--- config.mk ---
export PLATFORM = ihp-sg13g2
export DESIGN_NAME = hcsr04_ranger
export DESIGN_NICKNAME = d
export VERILOG_FILES = /design/src/rtl/hcsr04_pkg.sv /design/src/rtl/sync_2ff.sv /design/src/rtl/hcsr04_ranger.sv
export SDC_FILE = /design/constraint.sdc
export NUM_CORES = 1
export LEC_CHECK = 0
export BUFFER_PORTS_ARGS = -buffer_cell sg13g2_buf_2
export CAP_MARGIN = 20
export CORE_ASPECT_RATIO = 0.9
export CORE_MARGIN = 20
export CORE_UTILIZATION = 65
export DETAILED_ROUTE_END_ITERATION = 10
export PLACE_DENSITY = 0.92
export SYNTH_ARGS = -nofsm -noshare
export SYNTH_HDL_FRONTEND = slang
export SYNTH_SLANG_ARGS = --single-unit
--- constraint.sdc ---
create_clock -name clk -period 2.12 [get_ports clk]
set_input_delay 0.424 -clock clk [delete_from_list [all_inputs] [get_ports clk]]
set_output_delay 0.424 -clock clk [all_outputs]
set_load 0.1 [all_outputs]
--- src/rtl/hcsr04_pkg.sv ---
// rtl/hcsr04_pkg.sv - shared state encoding and 25 MHz timing defaults for the HC-SR04 ranger
package hcsr04_pkg;

  // Ranger FSM state encoding
  localparam logic [2:0] ST_IDLE      = 3'd0;
  localparam logic [2:0] ST_TRIG      = 3'd1;
  localparam logic [2:0] ST_WAIT_RISE = 3'd2;
  localparam logic [2:0] ST_MEASURE   = 3'd3;
  localparam logic [2:0] ST_DONE      = 3'd4;
  localparam logic [2:0] ST_FAIL      = 3'd5;
  localparam logic [2:0] ST_HOLD      = 3'd6;

  // Board clock and the sensor timings derived from it
  localparam int CLK_HZ                = 25_000_000;
  localparam int DEF_TRIG_CYCLES       = CLK_HZ / 100_000;         // 10 us
  localparam int DEF_PERIOD_CYCLES     = (CLK_HZ / 1000) * 60;     // 60 ms
  localparam int DEF_TIMEOUT_CYCLES    = (CLK_HZ / 1000) * 38;     // 38 ms
  localparam int DEF_CYCLES_PER_CM     = (CLK_HZ / 1_000_000) * 58; // 58 us per cm
  localparam int DEF_DIST_W            = 9;

  // Counter width able to hold 0..limit-1, never narrower than one bit
  function automatic int cnt_w(input int limit);
    return (limit > 2) ? $clog2(limit) : 1;
  endfunction

endpackage

--- src/rtl/sync_2ff.sv ---
// rtl/sync_2ff.sv - two-flop synchronizer for asynchronous input pins
module sync_2ff #(
  parameter int WIDTH = 1
) (
  input  logic             clk,
  input  logic             rst_n,
  input  logic [WIDTH-1:0] d,
  output logic [WIDTH-1:0] q
);

  logic [WIDTH-1:0] meta;

  // First flop may go metastable; second flop gives it a full cycle to settle
  always_ff @(posedge clk or negedge rst_n) begin
    if (!rst_n) begin
      meta <= '0;
      q    <= '0;
    end else begin
      meta <= d;
      q    <= meta;
    end
  end

endmodule

--- src/rtl/hcsr04_ranger.sv ---
// rtl/hcsr04_ranger.sv - HC-SR04 trigger generation and echo-width to centimetre conversion
module hcsr04_ranger
  import hcsr04_pkg::*;
#(
  parameter int TRIG_CYCLES    = DEF_TRIG_CYCLES,
  parameter int PERIOD_CYCLES  = DEF_PERIOD_CYCLES,
  parameter int TIMEOUT_CYCLES = DEF_TIMEOUT_CYCLES,
  parameter int CYCLES_PER_CM  = DEF_CYCLES_PER_CM,
  parameter int DIST_W         = DEF_DIST_W
) (
  input  logic              clk,
  input  logic              rst_n,
  input  logic              enable,
  input  logic              echo,
  output logic              trigger,
  output logic [DIST_W-1:0] distance_cm,
  output logic              distance_valid,
  output logic              timeout,
  output logic              busy
);

  localparam int PER_W = cnt_w(PERIOD_CYCLES);
  localparam int TO_W  = cnt_w(TIMEOUT_CYCLES);
  localparam int SUB_W = cnt_w(CYCLES_PER_CM);

  localparam logic [PER_W-1:0]  PER_LAST  = PER_W'(PERIOD_CYCLES - 1);
  localparam logic [PER_W-1:0]  TRIG_LAST = PER_W'(TRIG_CYCLES - 1);
  localparam logic [TO_W-1:0]   TO_LAST   = TO_W'(TIMEOUT_CYCLES - 1);
  localparam logic [SUB_W-1:0]  SUB_LAST  = SUB_W'(CYCLES_PER_CM - 1);
  localparam logic [DIST_W-1:0] CM_MAX    = {DIST_W{1'b1}};

  logic [2:0]        state;
  logic [2:0]        state_nxt;
  logic [PER_W-1:0]  per_cnt;
  logic [TO_W-1:0]   to_cnt;
  logic [SUB_W-1:0]  sub_cnt;
  logic [DIST_W-1:0] cm;
  logic              echo_s;
  logic              per_wrap;
  logic              to_hit;
  logic              waiting;
  logic              count_en;

  sync_2ff #(.WIDTH(1)) u_echo_sync (
    .clk   (clk),
    .rst_n (rst_n),
    .d     (echo),
    .q     (echo_s)
  );

  assign per_wrap = (per_cnt == PER_LAST);
  assign to_hit   = (to_cnt == TO_LAST);
  assign waiting  = (state == ST_WAIT_RISE) || (state == ST_MEASURE);
  // Count every synchronized echo-high cycle, including the one that ends WAIT_RISE,
  // so an echo already high on entry is measured from its first cycle
  assign count_en = waiting && echo_s;

  // Next-state decode; echo falling wins over a coincident timeout
  always_comb begin
    state_nxt = state;
    case (state)
      ST_IDLE:      if (enable) state_nxt = ST_TRIG;
      ST_TRIG:      if (per_cnt == TRIG_LAST) state_nxt = ST_WAIT_RISE;
      ST_WAIT_RISE: begin
        if (echo_s)      state_nxt = ST_MEASURE;
        else if (to_hit) state_nxt = ST_FAIL;
      end
      ST_MEASURE:   begin
        if (!echo_s)     state_nxt = ST_DONE;
        else if (to_hit) state_nxt = ST_FAIL;
      end
      ST_DONE,
      ST_FAIL:      state_nxt = ST_HOLD;
      ST_HOLD:      if (per_wrap) state_nxt = enable ? ST_TRIG : ST_IDLE;
      default:      state_nxt = ST_IDLE;
    endcase
  end

  // State register
  always_ff @(posedge clk or negedge rst_n) begin
    if (!rst_n) state <= ST_IDLE;
    else        state <= state_nxt;
  end

  // Period counter: zero in IDLE, so it reads 0 on the first TRIG cycle and wraps back into TRIG
  always_ff @(posedge clk or negedge rst_n) begin
    if (!rst_n)                  per_cnt <= '0;
    else if (state == ST_IDLE)   per_cnt <= '0;
    else if (per_wrap)           per_cnt <= '0;
    else                         per_cnt <= per_cnt + PER_W'(1);
  end

  // Shared echo timeout: runs across WAIT_RISE and MEASURE without restarting
  always_ff @(posedge clk or negedge rst_n) begin
    if (!rst_n)       to_cnt <= '0;
    else if (waiting) to_cnt <= to_cnt + TO_W'(1);
    else              to_cnt <= '0;
  end

  // Repeated-subtraction divider: sub_cnt counts cycles within the current cm, cm saturates
  always_ff @(posedge clk or negedge rst_n) begin
    if (!rst_n) begin
      sub_cnt <= '0;
      cm      <= '0;
    end else if (state == ST_TRIG) begin
      sub_cnt <= '0;
      cm      <= '0;
    end else if (count_en) begin
      if (sub_cnt == SUB_LAST) begin
        sub_cnt <= '0;
        if (cm != CM_MAX) cm <= cm + DIST_W'(1);
      end else begin
        sub_cnt <= sub_cnt + SUB_W'(1);
      end
    end
  end

  // Outputs registered from the next state so they line up with the state they describe
  always_ff @(posedge clk or negedge rst_n) begin
    if (!rst_n) begin
      trigger        <= 1'b0;
      busy           <= 1'b0;
      distance_valid <= 1'b0;
      timeout        <= 1'b0;
      distance_cm    <= '0;
    end else begin
      trigger        <= (state_nxt == ST_TRIG);
      busy           <= (state_nxt != ST_IDLE);
      distance_valid <= (state_nxt == ST_DONE);
      timeout        <= (state_nxt == ST_FAIL);
      if (state_nxt == ST_DONE) distance_cm <= cm;
    end
  end

endmodule

==> metrics.yaml <==
outcome:
  status: "complete, but fails checks"
  violations: "max-fanout violations"
logic_synthesis:
  ys_warn_count: 1
  synth-seq-cells: 79
  synth.distinct_cells: 32
  synthTopCellsByArea: "dfrbpq_1 (56%), nor2_1 (6.6%), xor2_1 (5.5%)"
  seq_area_frac_synth: 0.563
  synth_top_area_frac: 0.563
  synth.avg_cell_area_um2: 18.0
  synthesis.nets: 386
  yosysTopAreaCell: "dfrbpq_1"
  ys.flop_type: "dfrbpq_1"
  syn_area_um2: 6880
  syn_inst: 382
worst_setup_path:
  crit_end: "cm[3]"
  cpMaxStageDelayCell: "dfrbpq_1"
  crit_fanout: 7
  crit_required_ns: 2.34
  max_stage_delay_ns: 0.23
  critPathCaptureType: "flop"
  r2r_cells: 6
  r2r_end: "cm[3]"
  critPathLaunch: "state[1]"
  crit_buf_inv: 0
  cp-start-kind: "flop"
  critPathArrivalTime_ns: 1.66
  crit_family: "simple AND/OR/NAND/NOR gates"
  crit_type: "reg -> reg"
  r2r_start: "state[1]"
  rrSetupSlack_ns: 0.68
  path_depth: 6
  cp_cell_sequence: "nor2b_1 > nand2_1 > nor3_2 > o21ai_1 > nor4_2 > mux2_1"
layout:
  nFillCells: 406
  synthToLayoutAreaGrowth_pct: 9.31
  drive_gt1_frac: 0.103
  layout.nets: 434
  layout_common_cells: "dfrbpq_1 (79), nor2_1 (63), nand2_1 (37)"
  diodes: 0
  final_common_cell: "dfrbpq_1"
floorplan:
  rows: 25
  core-area_um2: 10200
  initial_core_util: 0.674
  die_area_um2: 20400
  n_tap_cell: 0
  die_x_um: 148
  die_h_um: 138
  pin_count: 17
global_route:
  grt_pass1_wl_um: 16500
  first_global_vias: 2812
  grt_usage: 0.0689
  antenna_found_initial: 0
  grt_max_degree: 17
  grt_overflow: 0
detailed_routing:
  dr.pass1.iters: 4
  wire_per_inst_um: 23.4
  drtIter0Drc: 153
  vias_per_cell: 6.54
  ant_nets: 0
  num_vias: 2806
  routed_wl_um: 10000
  drc: 0
power_and_ir_drop:
  ir_drop_mv: 4.14
  p_per_area_nw_per_um2: 420
  switchingPower_mw: 0.478
  seq_power_share: 0.665
  internal-power_mw: 2.68
  swShare: 0.151
  power_frac_comb: 0.038
  p_total_mw: 3.16
  power_frac_clock: 0.297
  power_leakage_nw: 215
cts:
  clkTransAtPathRegs_ns: 0.03
  numClockSinks: 79
  cts_hold_buf: 0
  clk_latency_ns: 0.33
  clk_path_buf_depth: 2
  cts_resized: 0
  cts_buffers: 17
  post-cts-setup-buffers: 0
  h-tree-depth: 4
  cts_tree: "done"
  clk_root_buffer_cell: "buf_4"
timing:
  worst_pin_slew_ns: 0.397
  period_needed_ns: 1.44
  tns_ns: 0
  grt_setup_unrepaired: "no"
  drv_fanout: 1
  maxClockFrequency_mhz: 693
  finalHoldViolations: 0
  relSlewSlack: 0.841
  drv_slew: 0
  fin_crit_sh: 0.680
  skew_ns: 0.00558
  finalSetupViolations: 0
job:
  maxCapViolCount: 0
placed_design:
  io_buffer_count: 16
  place.detailed.hpwl_um: 7320
  routabilityCongestion: 0.469
min_path:
  min_path_type: "in -> reg"
state kept, by name, indices dropped and copies added, names as in the netlist:
register and flops:
per_cnt 21, distance_valid 1, sub_cnt 11, state 3
cm 9, u_echo_sync.meta 1, trigger 1, busy 1
distance_cm 9, to_cnt 20, u_echo_sync.q 1, timeout 1
synthesized netlist by cell type, types with 8 or more instances:
cell / count
a21oi_1: 8
nand4_1: 14
mux2_1: 11
and2_1: 11
buf_1: 9
dfrbpq_1: 79
inv_1: 17
nand2_1: 37
nor3_1: 8
nand3_1: 18
xnor2_1: 19
xor2_1: 26
nor2_1: 63
o21ai_1: 12
power groups by stage:
stage	Sequential [mW]	Clock, mW	Combinational (mW)
floorplan	2.12	0	0.0672
global placement	2.12	0	0.114
detailed placement	2.12	0	0.118
CTS	2.10	0.949	0.120
global route	2.10	1.00	0.133
finish	2.10	0.939	0.120
final cells by class:
type | instances | area [um^2] | share of cell area
sequential | 79 | 3870 | 0.515
multi-input combinational | 277 | 2850 | 0.379
clock buffer | 17 | 392 | 0.0521
timing repair buffer | 38 | 308 | 0.0410
inverter | 17 | 92.5 | 0.0123
clock inverter | 1 | 5.44 | 0.000724
metrics by stage:
step                area, um^2  cells  setup slack (ns)  hold slack (ns)  utilization
detailed placement        7120    411             0.721            0.185        0.698
CTS                       7520    429             0.708            0.173        0.737
global route              7520    429             0.567            0.154        0.737
finish                    7520    429             0.678            0.180        0.737
floorplan                 6880    382             0.894            0.184            -
global placement          7120    411             0.782            0.185        0.698
cell families (layout without fill, tap and decap cells):
family | after synthesis | after routing | share of synthesized area
mux | 11 | 11 | 0.0290
xor+xnor | 45 | 45 | 0.0949
simple gates | 191 | 191 | 0.247
compound gates | 30 | 30 | 0.0440
buf+inv | 26 | 73 | 0.0229
flops | 79 | 79 | 0.563
layer usage:
layer | global-route usage | up-vias | routed length (um)
Metal1 | - | 1442 | -
Metal2 | 0.178 | 1296 | 5480
Metal3 | 0.105 | 66 | 4250
Metal4 | 0.000890 | 2 | 287
Metal5 | 0 | - | 0
how the worst min path moves through the flow:
stage,from,endpoint,slack (ns),cells past startpoint
after global placement,u_echo_sync.meta,u_echo_sync.q,0.19,0
after CTS,echo,u_echo_sync.meta,0.17,1
after global routing,echo,u_echo_sync.meta,0.15,1
after detailed placement,u_echo_sync.meta,u_echo_sync.q,0.19,0
after floorplan,u_echo_sync.meta,u_echo_sync.q,0.18,0
final,echo,u_echo_sync.meta,0.18,1
(Power assumes the default switching activity.)
